The PDK used here is IHP SG13G2 with a modified .lib file: the timing, capacitance and power values were changed, while the .lef, .gds and wire RC files are unchanged. All results below are for the modified .lib, and differ from what the original PDK gives.

## src/rtl/demux_deser_pkg.sv

```systemverilog
`default_nettype none
// ============================================================================
//  Module   : demux_deser_pkg
//  Purpose  : Shared types and constants for the 1-to-4 serial demux /
//             deserialiser: slot geometry, the "all slots written" mask
//             value and a slot-to-one-hot decode helper.
//  Ports    : none (package)
//  Revision : 1.0  initial release
// ============================================================================
package demux_deser_pkg;

  localparam int unsigned SLOT_COUNT = 4;
  localparam int unsigned SLOT_W     = 2;
  localparam int unsigned WORD_W     = SLOT_COUNT;

  typedef logic [SLOT_W-1:0] slot_t;
  typedef logic [WORD_W-1:0] word_t;

  // Mux-side constants
  localparam slot_t SLOT_ZERO = '0;
  localparam slot_t SLOT_ONE  = slot_t'(1);
  localparam word_t MASK_NONE = '0;
  localparam word_t MASK_FULL = '1;

  // One-hot decode of a slot index into the shadow/mask bit it addresses.
  function automatic word_t slot_onehot(input slot_t s);
    word_t oh;
    oh = '0;
    oh[s] = 1'b1;
    return oh;
  endfunction

endpackage : demux_deser_pkg
`default_nettype wire

```

## src/rtl/demux_deser_slot_counter.sv

```systemverilog
`default_nettype none
// ============================================================================
//  Module   : slot_counter
//  Purpose  : 2-bit wrap-around slot counter. A clear forces the count base
//             to slot 0; an enable in the same cycle then advances from that
//             base, so clear+enable lands on slot 1 (bit written to slot 0).
//  Ports    : clk   - rising-edge clock
//             rst   - asynchronous active-high reset (count -> 0)
//             clr   - restart the frame at slot 0
//             en    - a bit is consumed this cycle; advance one slot
//             count - current slot
//  Revision : 1.0  initial release
// ============================================================================
module slot_counter
  import demux_deser_pkg::*;
(
  input  logic  clk,
  input  logic  rst,
  input  logic  clr,
  input  logic  en,
  output slot_t count
);

  slot_t base;
  slot_t count_next;

  always_comb begin
    base       = clr ? SLOT_ZERO : count;
    count_next = en ? slot_t'(base + SLOT_ONE) : base;
  end

  always_ff @(posedge clk or posedge rst) begin
    if (rst) begin
      count <= SLOT_ZERO;
    end else begin
      count <= count_next;
    end
  end

endmodule : slot_counter
`default_nettype wire

```

## src/rtl/demux_deser.sv

```systemverilog
`default_nettype none
// ============================================================================
//  Module   : demux_deser
//  Purpose  : Serial-to-parallel demultiplexer. Each qualified serial bit is
//             steered into one of four slots of a shadow register, chosen by
//             an internal counter (auto mode) or by {s_1,s_0} (manual mode).
//             When all four slots have been written the word is presented on
//             a_0..a_3 with a one-cycle word_valid pulse.
//  Ports    : clk, rst          - clock, asynchronous active-high reset
//             f, f_valid        - serial data bit and its qualifier
//             sync              - auto-mode frame start (bit goes to slot 0)
//             auto              - 1 = counter selects slot, 0 = {s_1,s_0}
//             s_0, s_1          - manual slot select
//             a_0..a_3          - registered parallel word (a_k = slot k)
//             word_valid        - pulse on each completed word
//             slot_0, slot_1    - internal slot counter
//  Revision : 1.0  initial release
// ============================================================================
module demux_deser
  import demux_deser_pkg::*;
(
  input  logic clk,
  input  logic rst,
  input  logic f,
  input  logic f_valid,
  input  logic sync,
  input  logic auto,
  input  logic s_0,
  input  logic s_1,
  output logic a_0,
  output logic a_1,
  output logic a_2,
  output logic a_3,
  output logic word_valid,
  output logic slot_0,
  output logic slot_1
);

  // State
  logic  auto_q;
  slot_t slot;
  word_t shadow;
  word_t mask;
  word_t word_q;
  logic  word_valid_q;

  // Next-state terms
  logic  auto_change;
  logic  frame_clr;
  logic  cnt_en;
  slot_t wr_slot;
  word_t wr_onehot;
  word_t mask_base;
  word_t mask_next;
  word_t shadow_next;
  logic  complete;

  always_comb begin
    // A mode change restarts framing before this cycle's bit is placed.
    auto_change = auto ^ auto_q;
    frame_clr   = auto_change | (auto & sync);
    cnt_en      = auto & f_valid;

    if (auto) begin
      wr_slot = frame_clr ? SLOT_ZERO : slot;
    end else begin
      wr_slot = {s_1, s_0};
    end
    wr_onehot = slot_onehot(wr_slot);

    mask_base   = frame_clr ? MASK_NONE : mask;
    mask_next   = mask_base;
    shadow_next = shadow;
    if (f_valid) begin
      mask_next   = mask_base | wr_onehot;
      shadow_next = (shadow & ~wr_onehot) | (f ? wr_onehot : MASK_NONE);
    end

    complete = f_valid && (mask_next == MASK_FULL);
  end

  slot_counter u_slot_counter (
    .clk   (clk),
    .rst   (rst),
    .clr   (frame_clr),
    .en    (cnt_en),
    .count (slot)
  );

  always_ff @(posedge clk or posedge rst) begin
    if (rst) begin
      auto_q       <= 1'b0;
      shadow       <= MASK_NONE;
      mask         <= MASK_NONE;
      word_q       <= MASK_NONE;
      word_valid_q <= 1'b0;
    end else begin
      auto_q       <= auto;
      shadow       <= shadow_next;
      mask         <= complete ? MASK_NONE : mask_next;
      word_valid_q <= complete;
      if (complete) begin
        word_q <= shadow_next;
      end
    end
  end

  assign a_0        = word_q[0];
  assign a_1        = word_q[1];
  assign a_2        = word_q[2];
  assign a_3        = word_q[3];
  assign word_valid = word_valid_q;
  assign slot_0     = slot[0];
  assign slot_1     = slot[1];

endmodule : demux_deser
`default_nettype wire

```

## config.mk

```make
export PLATFORM = ihp-sg13g2
export DESIGN_NAME = demux_deser
export DESIGN_NICKNAME = d
export VERILOG_FILES = /design/src/rtl/demux_deser_pkg.sv /design/src/rtl/demux_deser_slot_counter.sv /design/src/rtl/demux_deser.sv
export SDC_FILE = /design/constraint.sdc
export NUM_CORES = 1
export LEC_CHECK = 0
export BUFFER_PORTS_ARGS = -buffer_cell sg13g2_buf_2
export CORE_AREA = 18 18 81 84
export DETAILED_ROUTE_END_ITERATION = 6
export DIE_AREA = 0 0 99 102
export LIB_FILES = /design/modified/sg13g2_stdcell_typ_1p20V_25C.lib
export PLACE_DENSITY_LB_ADDON = 0.08
export SYNTH_ARGS = -nofsm -noshare
export SYNTH_HDL_FRONTEND = slang
export SYNTH_HIERARCHICAL = 1
export SYNTH_SLANG_ARGS = --single-unit
```

## constraint.sdc

```tcl
create_clock -name clk -period 1.7 [get_ports clk]
set_clock_uncertainty 0.2 [all_clocks]
set_input_delay 0.34 -clock clk [delete_from_list [all_inputs] [get_ports clk]]
set_output_delay 0.34 -clock clk [all_outputs]
set_load 0.05 [all_outputs]
```

## ihp-sg13g2_excerpts/config.mk

```make
# From ihp-sg13g2/config.mk (excerpt)
# A value set with ?= is a default, which the design's own settings replace.
export DONT_USE_CELLS += \
sg13g2_lgcp_1 \
sg13g2_sighold \
sg13g2_slgcp_1 \
sg13g2_dfrbp_2
export CORE_MARGIN ?= 17.5
export PLACE_DENSITY ?= 0.65
export MIN_ROUTING_LAYER    ?= Metal2
export MAX_ROUTING_LAYER    ?= Metal5
```

## ihp-sg13g2_excerpts/tech.lef

```lef
# From ihp-sg13g2/lef/sg13g2_tech.lef (excerpt)
LAYER Metal2
  TYPE ROUTING ;
  DIRECTION VERTICAL ;
  PITCH 0.48 ;
  WIDTH 0.20 ;
END Metal2
LAYER Metal3
  TYPE ROUTING ;
  DIRECTION HORIZONTAL ;
  PITCH 0.42 ;
  WIDTH 0.20 ;
END Metal3
LAYER Metal4
  TYPE ROUTING ;
  DIRECTION VERTICAL ;
  PITCH 0.48 ;
  WIDTH 0.20 ;
END Metal4
LAYER Metal5
  TYPE ROUTING ;
  DIRECTION HORIZONTAL ;
  PITCH 0.42 ;
  WIDTH 0.20 ;
END Metal5
# From ihp-sg13g2/lef/sg13g2_stdcell.lef (excerpt)
SITE CoreSite
  CLASS CORE ;
  SIZE 0.48 BY 3.78 ;
END CoreSite
```

## ihp-sg13g2_excerpts/setRC.tcl

```tcl
# From ihp-sg13g2/setRC.tcl (excerpt)
# kohm/um and pF/um, for estimates until the routed wires are extracted.
set_layer_rc -layer Metal2 -resistance 2.53519E-03 -capacitance 1.69121E-04
set_layer_rc -layer Metal3 -resistance 1.54329E-03 -capacitance 1.82832E-04
set_layer_rc -layer Metal4 -resistance 6.31424E-04 -capacitance 1.66454E-04
set_layer_rc -layer Metal5 -resistance 6.84051E-04 -capacitance 8.57431E-05
set_wire_rc -signal -resistance 2.07259E-03 -capacitance 1.73072E-04
set_wire_rc -clock -resistance 2.48603E-03 -capacitance 1.44812E-04
```

## ihp-sg13g2_excerpts/modified/cells.lib

```liberty
/* modified .lib (not the original values) */
/* An excerpt, not the whole library; the values are the modified ones that the flow read. It holds,
   for a selection of cell families, the type with the most total area after synthesis of the first
   run. Some cells of the worst setup path after synthesis of the first run are included. Some of
   that path's arcs have their delay table, with only the index points near the path's slews and
   loads. Where several tables fit an arc's edges, the slowest sets its delay; tables that set no
   delay on this path are left out. The other tables are samples, cut to their first index points.
   Other cells, attributes and tables are omitted. */
/* /design/modified/sg13g2_stdcell_typ_1p20V_25C.lib (modified) */
library (sg13g2_stdcell_typ_1p20V_25C) {
  delay_model : table_lookup;
  capacitive_load_unit (1,pf);
  leakage_power_unit : "1pW";
  time_unit : "1ns";
  voltage_unit : "1V";
  nom_voltage : 1.2;
  power_lut_template (POWER_7x7ds1) {
    variable_1 : input_transition_time;
    variable_2 : total_output_net_capacitance;
  }
  lu_table_template (TIMING_DELAY_7x7ds1) {
    variable_1 : input_net_transition;
    variable_2 : total_output_net_capacitance;
  }
  power_lut_template (passive_POWER_7x1ds1) {
    variable_1 : input_transition_time;
  }
  cell (sg13g2_a221oi_1) {
    area : 14.5152;
    cell_leakage_power : 116.813;
    pin (Y) {
      direction : "output";
      function : "!((A1*A2)+(B1*B2)+C1)";
      timing () {
        related_pin : "B2";
        timing_sense : negative_unate;
        timing_type : combinational;
        when : "(A1 * !A2 * B1 * !C1)";
        cell_rise (TIMING_DELAY_7x7ds1) {
          index_1 ("0.0186, 0.0966");
          index_2 ("0.001, 0.0234");
          values ( \
            "0.0729885, 0.208692", \
            "0.0926616, 0.229561" \
          );
        }
      }
      internal_power () {
        related_pin : "C1";
        rise_power (POWER_7x7ds1) {
          index_1 ("0.0186, 0.0966");
          index_2 ("0.001, 0.0234");
          values ( \
            "0.00405965, 0.00440003", \
            "0.00390357, 0.0041397" \
          );
        }
      }
    }
    pin (A1) {
      direction : "input";
      capacitance : 0.00323354;
    }
    pin (A2) {
      direction : "input";
      capacitance : 0.00327269;
    }
    pin (B1) {
      direction : "input";
      capacitance : 0.00318774;
    }
    pin (B2) {
      direction : "input";
      capacitance : 0.00329244;
    }
    pin (C1) {
      direction : "input";
      capacitance : 0.00311293;
    }
  }
  cell (sg13g2_and2_1) {
    area : 9.072;
    cell_leakage_power : 115.592;
    pin (X) {
      direction : "output";
      function : "(A*B)";
      timing () {
        related_pin : "A";
        timing_sense : positive_unate;
        timing_type : combinational;
        cell_rise (TIMING_DELAY_7x7ds1) {
          index_1 ("0.0186, 0.0966");
          index_2 ("0.001, 0.0234");
          values ( \
            "0.0377896, 0.0769967", \
            "0.0561377, 0.0958996" \
          );
        }
      }
    }
    pin (A) {
      direction : "input";
      capacitance : 0.00211032;
    }
    pin (B) {
      direction : "input";
      capacitance : 0.00210498;
    }
  }
  cell (sg13g2_buf_4) {
    area : 14.5152;
    cell_leakage_power : 195.665;
    pin (X) {
      direction : "output";
      function : "A";
      timing () {
        related_pin : "A";
        timing_sense : positive_unate;
        timing_type : combinational;
        cell_rise (TIMING_DELAY_7x7ds1) {
          index_1 ("0.0186, 0.0966");
          index_2 ("0.001, 0.0936");
          values ( \
            "0.0637764, 0.131825", \
            "0.101306, 0.170419" \
          );
        }
      }
    }
    pin (A) {
      direction : "input";
      capacitance : 0.00399832;
    }
  }
  cell (sg13g2_dfrbpq_1) {
    area : 48.9888;
    cell_leakage_power : 505.411;
    pin (Q) {
      direction : "output";
      function : "IQ";
      timing () {
        related_pin : "CLK";
        timing_sense : non_unate;
        timing_type : rising_edge;
        cell_rise (TIMING_DELAY_7x7ds1) {
          index_1 ("0.0186, 0.0966, 0.174");
          index_2 ("0.001, 0.0234");
          values ( \
            "0.129739, 0.183891", \
            "0.160923, 0.215553", \
            "0.182228, 0.236757" \
          );
        }
      }
    }
    pin (CLK) {
      direction : "input";
      capacitance : 0.00293586;
      internal_power () {
        rise_power (passive_POWER_7x1ds1) {
          index_1 ("0.0186, 0.0966, 0.174");
          values ( \
            "0.0102735, 0.00991427, 0.00993882" \
          );
        }
      }
    }
    pin (D) {
      direction : "input";
      capacitance : 0.0015048;
    }
    pin (RESET_B) {
      direction : "input";
      capacitance : 0.00539186;
    }
    ff (IQ,IQN) {
      clear : "RESET_B'";
      clocked_on : "CLK";
      next_state : "D";
    }
  }
  cell (sg13g2_inv_1) {
    area : 5.4432;
    cell_leakage_power : 63.0032;
    pin (Y) {
      direction : "output";
      function : "!(A)";
      timing () {
        related_pin : "A";
        timing_sense : negative_unate;
        timing_type : combinational;
        cell_rise (TIMING_DELAY_7x7ds1) {
          index_1 ("0.0186, 0.0966");
          index_2 ("0.001, 0.0234, 0.039");
          values ( \
            "0.01748, 0.0721624, 0.108916", \
            "0.0338584, 0.108272, 0.146491" \
          );
        }
      }
    }
    pin (A) {
      direction : "input";
      capacitance : 0.00217926;
    }
  }
  cell (sg13g2_mux2_1) {
    area : 18.144;
    cell_leakage_power : 157.657;
    pin (X) {
      direction : "output";
      function : "(!S*A0)+(S*A1)";
      timing () {
        related_pin : "S";
        timing_sense : negative_unate;
        timing_type : combinational;
        when : "(A0 * !A1)";
        cell_fall (TIMING_DELAY_7x7ds1) {
          index_1 ("0.0186, 0.0966");
          index_2 ("0.001, 0.0234, 0.039");
          values ( \
            "0.112272, 0.165794, 0.195057", \
            "0.139314, 0.192778, 0.222139" \
          );
        }
      }
      internal_power () {
        related_pin : "S";
        rise_power (POWER_7x7ds1) {
          index_1 ("0.0186, 0.0966");
          index_2 ("0.001, 0.0234");
          values ( \
            "0.00735218, 0.00766047", \
            "0.0072782, 0.00757085" \
          );
        }
      }
    }
    pin (A0) {
      direction : "input";
      capacitance : 0.00244688;
    }
    pin (A1) {
      direction : "input";
      capacitance : 0.00253846;
    }
    pin (S) {
      direction : "input";
      capacitance : 0.00444427;
    }
  }
  cell (sg13g2_nand2_1) {
    area : 7.2576;
    cell_leakage_power : 83.683;
    pin (Y) {
      direction : "output";
      function : "!(A*B)";
      timing () {
        related_pin : "A";
        timing_sense : negative_unate;
        timing_type : combinational;
        cell_rise (TIMING_DELAY_7x7ds1) {
          index_1 ("0.0186, 0.0966, 0.174");
          index_2 ("0.001, 0.0234, 0.039");
          values ( \
            "0.0143123, 0.054722, 0.0819605", \
            "0.0275345, 0.0815932, 0.109803", \
            "0.034133, 0.102884, 0.134463" \
          );
        }
      }
    }
    pin (A) {
      direction : "input";
      capacitance : 0.00317452;
    }
    pin (B) {
      direction : "input";
      capacitance : 0.00327593;
    }
  }
  cell (sg13g2_nor2b_1) {
    area : 9.072;
    cell_leakage_power : 117.232;
    pin (Y) {
      direction : "output";
      function : "!(A+!B_N)";
      timing () {
        related_pin : "B_N";
        timing_sense : positive_unate;
        timing_type : combinational;
        cell_fall (TIMING_DELAY_7x7ds1) {
          index_1 ("0.0186, 0.0966, 0.174");
          index_2 ("0.001, 0.0234, 0.039");
          values ( \
            "0.0495001, 0.094852, 0.124249", \
            "0.077552, 0.123896, 0.153358", \
            "0.0949654, 0.142133, 0.171651" \
          );
        }
      }
    }
    pin (A) {
      direction : "input";
      capacitance : 0.00304042;
    }
    pin (B_N) {
      direction : "input";
      capacitance : 0.00235657;
    }
  }
  cell (sg13g2_o21ai_1) {
    area : 9.072;
    cell_leakage_power : 107.644;
    pin (Y) {
      direction : "output";
      function : "!((A1+A2)*B1)";
      timing () {
        related_pin : "A1";
        timing_sense : negative_unate;
        timing_type : combinational;
        cell_rise (TIMING_DELAY_7x7ds1) {
          index_1 ("0.0186, 0.0966, 0.174");
          index_2 ("0.001, 0.0234");
          values ( \
            "0.0380997, 0.127467", \
            "0.0543485, 0.145938", \
            "0.0649139, 0.161746" \
          );
        }
      }
    }
    pin (A1) {
      direction : "input";
      capacitance : 0.00252866;
    }
    pin (A2) {
      direction : "input";
      capacitance : 0.00250545;
    }
    pin (B1) {
      direction : "input";
      capacitance : 0.00240722;
    }
  }
  cell (sg13g2_or4_1) {
    area : 14.5152;
    cell_leakage_power : 69.501;
    pin (X) {
      direction : "output";
      function : "(A+B+C+D)";
      timing () {
        related_pin : "D";
        timing_sense : positive_unate;
        timing_type : combinational;
        cell_fall (TIMING_DELAY_7x7ds1) {
          index_1 ("0.0186, 0.0966");
          index_2 ("0.001, 0.0234");
          values ( \
            "0.104131, 0.168305", \
            "0.123266, 0.187702" \
          );
        }
      }
    }
    pin (A) {
      direction : "input";
      capacitance : 0.00230319;
    }
    pin (B) {
      direction : "input";
      capacitance : 0.00222246;
    }
    pin (C) {
      direction : "input";
      capacitance : 0.00219331;
    }
    pin (D) {
      direction : "input";
      capacitance : 0.00212024;
    }
  }
  cell (sg13g2_xnor2_1) {
    area : 14.5152;
    cell_leakage_power : 114.913;
    pin (Y) {
      direction : "output";
      function : "!(A^B)";
      timing () {
        related_pin : "A";
        timing_sense : non_unate;
        timing_type : combinational;
        cell_rise (TIMING_DELAY_7x7ds1) {
          index_1 ("0.0186, 0.0966");
          index_2 ("0.001, 0.0234");
          values ( \
            "0.0364454, 0.124898", \
            "0.0548983, 0.146451" \
          );
        }
      }
    }
    pin (A) {
      direction : "input";
      capacitance : 0.0059591;
    }
    pin (B) {
      direction : "input";
      capacitance : 0.00539361;
    }
  }
}
```

The following results are with the modified .lib, not the original.
The excerpt's cells in the synthesized netlist of the first run:

Instances and area
* dfrbpq_1: count 16, area 783.8 um^2
* mux2_1: count 9, area 163.3 um^2
* a221oi_1: count 4, area 58.1 um^2
* nand2_1: count 7, area 50.8 um^2
* inv_1: count 7, area 38.1 um^2
* and2_1: count 3, area 27.2 um^2
* nor2b_1: count 2, area 18.1 um^2
* buf_4: count 1, area 14.5 um^2
* or4_1: count 1, area 14.5 um^2
* xnor2_1: count 1, area 14.5 um^2
* o21ai_1: count 1, area 9.1 um^2
* types not in the excerpt (11): count 23, area 234.1 um^2
* all cells: count 75, area 1426.1 um^2

Worst setup path after synthesis of the first run, arc by arc:

OpenSTA, ideal clock, no wires.

* kind: in2reg
* input arrival: 0.3400 ns

Arc by arc
* nor2b_1: timing arc B_N -> Y, edge in and out fall -> fall, input transition 0.0000 ns, fanout 2, load capacitance 0.0059 pF, arc delay 0.0526 ns, arrival at the output 0.3926 ns
* a21o_1: timing arc B1 -> X, edge in and out fall -> fall, input transition 0.0267 ns, fanout 4, load capacitance 0.0116 pF, arc delay 0.0845 ns, arrival at the output 0.4771 ns
* or4_1: timing arc D -> X, edge in and out fall -> fall, input transition 0.0357 ns, fanout 1, load capacitance 0.0032 pF, arc delay 0.1147 ns, arrival at the output 0.5918 ns
* a221oi_1: timing arc B2 -> Y, edge in and out fall -> rise, input transition 0.0317 ns, fanout 1, load capacitance 0.0042 pF, arc delay 0.0955 ns, arrival at the output 0.6873 ns
* buf_4: timing arc A -> X, edge in and out rise -> rise, input transition 0.0830 ns, fanout 9, load capacitance 0.0323 pF, arc delay 0.1180 ns, arrival at the output 0.8053 ns
* mux2_1: timing arc S -> X, edge in and out rise -> fall, input transition 0.0458 ns, fanout 1, load capacitance 0.0015 pF, arc delay 0.1229 ns, arrival at the output 0.9283 ns

* arrival: 0.9283 ns
* data required time: 1.3999 ns
* path slack: 0.4716 ns

The following results are with the modified .lib, not the original.
==> flow_metrics.tcl, run 1 <==
set metrics [dict create \
    syn_area_mm2 0.001426 \
    syn_nets 83 \
    cts_tree "done" \
    drive_gt1_share_pct 22.11 \
    synth_area_leaders "dfrbpq_1, mux2_1, a221oi_1, a21oi_1, nand2_1" \
    stdcell_area_mm2 0.001598 \
    holdWs_ns 0.02922 \
    wire_per_inst_um 24.94 \
    synthDistinctLibCells 22 \
    grt.total_usage_pct 3.807 \
    final_common_cell "buf_2" \
    synth_top_area_share_pct 54.96 \
    wl_um 2369 \
    grt_max_degree 9 \
    power.density_mw_per_mm2 465.0 \
    post-route-drc-count 0 \
    period_needed_ns 1.329 \
    r2r_slack_ns 0.44 \
    setup_viol 0 \
    vias 586 \
    path_class "in -> reg" \
    place.gp.congestion 0.4557 \
    period_share_pct 78.16 \
    start_util_pct 35.57 \
    finalWorstSetupSlack_ns 0.3713 \
    synth.largest_area_cell "dfrbpq_1" \
    hp-class "reg -> reg" \
    crit_required_ns 1.57 \
    synth_ff_type "dfrbpq_1" \
    place_hpwl_um 1856 \
    gr-total-overflow 0 \
    drv_fanout 0 \
    tapCellCount 0 \
    placed_area_mm2 0.001553 \
    worst_pin_slew_ns 0.3406 \
    final_antenna_net_count 0 \
    nNetsFinal 105 \
    clockRootBuffer "buf_2" \
    grt_setup_unrepaired "false" \
    drv_cap 0 \
    io_pins 15 \
    area_growth_pct 12.09 \
    yosys_warnings 4 \
    die-area_mm2 0.01010 \
    slew_viol_final 0 \
    cts_resized 0 \
    min_to "mask[2]$_DFF_PP0_" \
    r2r-start "auto_q$_DFF_PP0_" \
    core_area_mm2 0.004010 \
    antennaDiodeCount 0 \
    mostFrequentLayoutCells "buf_2, dfrbpq_1, mux2_1" \
    clock_path_buffers 2 \
    rr_endpoint "word_q[0]$_DFFE_PP0P_" \
    drt_iter0_markers 66 \
    cts_buffers 5 \
    final_cell_count_no_fill 95 \
    synthCells 75 \
    cp_max_fo 8 \
    power.leakage_nw 113.7 \
    htreeDepth 2 \
    ys_seq_elements 16 \
    fp-row-count 17 \
    cp-end-kind "flip-flop" \
    die_x_um 99 \
    syn_area_per_cell_um2 19.01 \
    first_global_vias 652 \
    finalHoldViolCount 0 \
    status "complete, no violations" \
    place_inst 90 \
    dieHeight_um 102 \
    start_kind "input pin" \
    antenna_found_initial 0 \
    hold_depth 2 \
    min_from "mask[2]$_DFF_PP0_" \
    cts.sinks 16 \
    clk_pin_slew_ns 0.04 \
    dpl_worst_slack_ns 0.2027 \
    relSlewSlack_pct 86.42 \
    insertion_delay_ns 0.16 \
    worstPathArrival_ns 1.19 \
    dr.pass1.iters 4 \
    portBuffers 14 \
    fin_tns_setup_ns 0 \
    postCtsSetupBuffers 0 \
    fmax_mhz 752.6 \
    ctsHoldBuffers 0 \
    seq_area_frac_synth_pct 54.96 \
    grt_pass1_wl_um 3960 \
    reg2reg_depth 5 \
    ir_drop_v 0.003330 \
    avgViaCountPerCell 6.168 \
]
-- cells in the mapped netlist (2+ instances only) --
| cell | number |
|---|---|
| a221oi_1 | 4 |
| nand2_1 | 7 |
| mux2_1 | 9 |
| dfrbpq_1 | 16 |
| inv_1 | 7 |
| nand3b_1 | 2 |
| nand4_1 | 3 |
| a21oi_1 | 6 |
| nor2b_1 | 2 |
| nand2b_1 | 2 |
| nor2_1 | 2 |
| nand3_1 | 2 |
| a21o_1 | 2 |
| and2_1 | 3 |
-- flip-flops by register name (all words and copies together) (netlist names) --
signal and count:
auto_q 1, word_q 4, u_slot_counter/count 2, shadow 4
word_valid 1, mask 4
-- routing by layer --
layer / wire [µm] / GRT usage (%) / up-vias
Metal1: - / - / 317
Metal2: 1254 / 9.121 / 261
Metal3: 1084 / 6.355 / 8
Metal4: 31 / 0 / 0
Metal5: 0 / 0 / -
-- how the worst max path moves through the flow --
stage / start / to / slack [ns] / cells after the start
3_5_place_dp: auto / word_q[3]$_DFFE_PP0P_ / 0.20 / 6
2_1_floorplan: s_0 / word_q[0]$_DFFE_PP0P_ / 0.47 / 6
5_1_grt: auto / word_q[0]$_DFFE_PP0P_ / 0.28 / 6
4_1_cts: auto / word_q[0]$_DFFE_PP0P_ / 0.38 / 6
3_3_place_gp: auto / word_q[0]$_DFFE_PP0P_ / 0.21 / 6
6_report: auto / word_q[0]$_DFFE_PP0P_ / 0.37 / 6
-- cell families after synthesis --
family,count (synthesis),synth area share (%)
buffers and inverters,8,3.690
AND/OR/NAND/NOR,28,18.58
multiplexers,9,11.45
AO/OA/AOI/OAI,13,10.31
flip-flops,16,54.96
XOR/XNOR,1,1.018
-- critical path: stages --
cell and delay, ns:
buf_2 0.08, inv_1 0.07, o21ai_1 0.08, or4_1 0.14
a221oi_1 0.29, mux2_1 0.19
-- power by group --
part	internal [W]	total [W]	switching, W
sequential	0.000509	0.000518	0.00000900
combinational	0.0000323	0.0000732	0.0000409
clock	0.0000721	0.000152	0.0000800
total	0.000613	0.000743	0.000130
-- area by class of cell --
class	count	area, µm²
Inverter	7	38.10
Clock buffer	5	45.36
Fill cell	266	2411
Timing Repair Buffer	16	141.5
Sequential cell	16	783.8
Multi-Input combinational cell	51	589.7
-- through the flow --
step	total power [W]	utilization (%)
final	0.0007433	39.86
after floorplan	0.0005713	-
after CTS	0.0007515	39.86
after global routing	0.0007794	39.86
after detailed placement	0.0005979	38.73
after global placement	0.0005982	38.73
(Power assumes the default switching activity.)
==> inputs of run 2 (changes only) <==
==> constraint.sdc (replaced) <==
create_clock -name clk -period 1.2 [get_ports clk]
set_clock_uncertainty 0.2 [all_clocks]
set_input_delay 0.24 -clock clk [delete_from_list [all_inputs] [get_ports clk]]
set_output_delay 0.24 -clock clk [all_outputs]
set_load 0.05 [all_outputs]
The following results are with the modified .lib, not the original.
==> run 2 against run 1 <==
  * Via count is 12% higher
  * Design area rose by 8.1%
  * Core utilization grew 3.2 points
  * Die area is the same
  * Wire length up 6.6%
  * Non-clock buffer count up 16
  * Largest power group unchanged
==> flow_metrics.tcl, run 2 (synthesis results as in run 1) <==
set metrics [dict create \
    drive_gt1_share_pct 20.72 \
    finalHoldViolCount 0 \
    period_needed_ns 1.128 \
    worstPathArrival_ns 1.00 \
    cts_buffers 5 \
    setup_viol 0 \
    relSlewSlack_pct 93.86 \
    gr-total-overflow 0 \
    nNetsFinal 121 \
    cts_tree "done" \
    drv_fanout 0 \
    crit_required_ns 1.07 \
    path_class "reg -> reg" \
    fin_util_pct 43.08 \
    grt_pass1_wl_um 4284 \
    holdWs_ns 0.02791 \
    grt_setup_unrepaired "false" \
    hp-class "reg -> reg" \
    cts_resized 0 \
    die-area_mm2 0.01010 \
    fp-row-count 17 \
    start_util_pct 35.57 \
    cts.sinks 16 \
    antennaDiodeCount 0 \
    htreeDepth 2 \
    avgViaCountPerCell 5.892 \
    largestRegisters "mask: 4 flops, shadow: 4 flops, word_q: 4 flops" \
    area_growth_pct 21.12 \
    power.leakage_nw 107.6 \
    die_x_um 99 \
    slew_viol_final 0 \
    drv_cap 0 \
    stdcell_area_mm2 0.001727 \
    antenna_found_initial 0 \
    grt_max_degree 9 \
    first_global_vias 746 \
    post-route-drc-count 0 \
    wl_metal3_um 1238 \
    insertion_delay_ns 0.16 \
    tapCellCount 0 \
    io_pins 15 \
    cp-end-kind "flip-flop" \
    final_cell_count_no_fill 111 \
    wl_um 2526 \
    dr.pass1.iters 4 \
    power.total_w 0.001066 \
    start_kind "flip-flop" \
    mostFrequentLayoutCells "buf_2, dfrbpq_1, buf_1" \
    drt_iter0_markers 41 \
    power.density_mw_per_mm2 617.4 \
    clockRootBuffer "buf_2" \
    portBuffers 14 \
    fmax_mhz 886.1 \
    grt.total_usage_pct 4.099 \
    postCtsSetupBuffers 0 \
    wire_per_inst_um 22.76 \
    period_share_pct 94.04 \
    cp_max_fo 6 \
    vias 654 \
    place.gp.congestion 0.4551 \
    dieHeight_um 102 \
    status "complete, no violations" \
    wl_metal4_um 0 \
    placed_area_mm2 0.001666 \
    final_common_cell "buf_2" \
    place_hpwl_um 2063 \
    ir_drop_v 0.003128 \
    final_antenna_net_count 0 \
    core_area_mm2 0.004010 \
    worst_pin_slew_ns 0.1540 \
    place_inst 105 \
    clk_pin_slew_ns 0.04 \
    clock_path_buffers 2 \
    metal2_length_um 1288 \
]
[run 2: changes by cell type in the layout (fill, tap and decap cells not counted), sizes merged]
cell	change
buf	+15
dlygate4sd3	+1
[run 2: cell type report]
class                           instances  area, µm²
Fill cell                             262       2283
Sequential cell                        16      783.8
Multi-Input combinational cell         51      589.7
Timing Repair Buffer                   32      270.3
Clock buffer                            5      45.36
Inverter                                7      38.10
[run 2: final timing paths]
| kind | start | end | slack (ns) | cells past startpoint |
|---|---|---|---|---|
| worst max-delay path | auto_q$_DFF_PP0_ | word_q[2]$_DFFE_PP0P_ | 0.07 | 6 |
| min in group asynchronous | rst | u_slot_counter/count[0]$_DFF_PP0_ | 0.06 | 2 |
| worst min-delay path | mask[2]$_DFF_PP0_ | mask[2]$_DFF_PP0_ | 0.03 | 2 |
| max in group asynchronous | rst | word_q[0]$_DFFE_PP0P_ | 0.48 | 3 |
| worst min register to register | mask[2]$_DFF_PP0_ | mask[2]$_DFF_PP0_ | 0.03 | 2 |
| worst max register to register | auto_q$_DFF_PP0_ | word_q[2]$_DFFE_PP0P_ | 0.07 | 6 |
[run 2: where the power goes]
part	internal, W	switching, W
Combinational	0.0000561	0.0000622
Sequential	0.000721	0.0000129
Clock	0.000102	0.000112
Total	0.000879	0.000187
[run 2: routing by layer]
metal / up-vias / GRT usage, % / part of all wire (%)
Metal1: 352 / - / -
Metal2: 302 / 9.262 / 51
Metal3: 0 / 7.284 / 49
Metal4: 0 / 0 / 0
Metal5: - / 0 / 0
[run 2: through the flow]
stage | worst slack [ns] | setup TNS (ns)
6_report | 0.07152 | 0
5_1_grt | 0.001248 | 0
4_1_cts | 0.07068 | 0
3_5_place_dp | -0.07074 | -0.4083
3_3_place_gp | -0.06382 | -0.4215
2_1_floorplan | 0.04305 | 0
[run 2: critical path, cell delays in order (launching register included)]
cell and delay, ns:
dfrbpq_1 0.17, nor2b_2 0.09, a21o_1 0.09, or4_1 0.12
a221oi_1 0.12, buf_2 0.12, mux2_1 0.13
[run 2: timing repair]
| action | in CTS | in global routing |
|---|---|---|
| hold buffers | 1 | 0 |
| endpoints found under the setup margin | 0 | 1 |
| hold endpoints to repair | 1 | 0 |
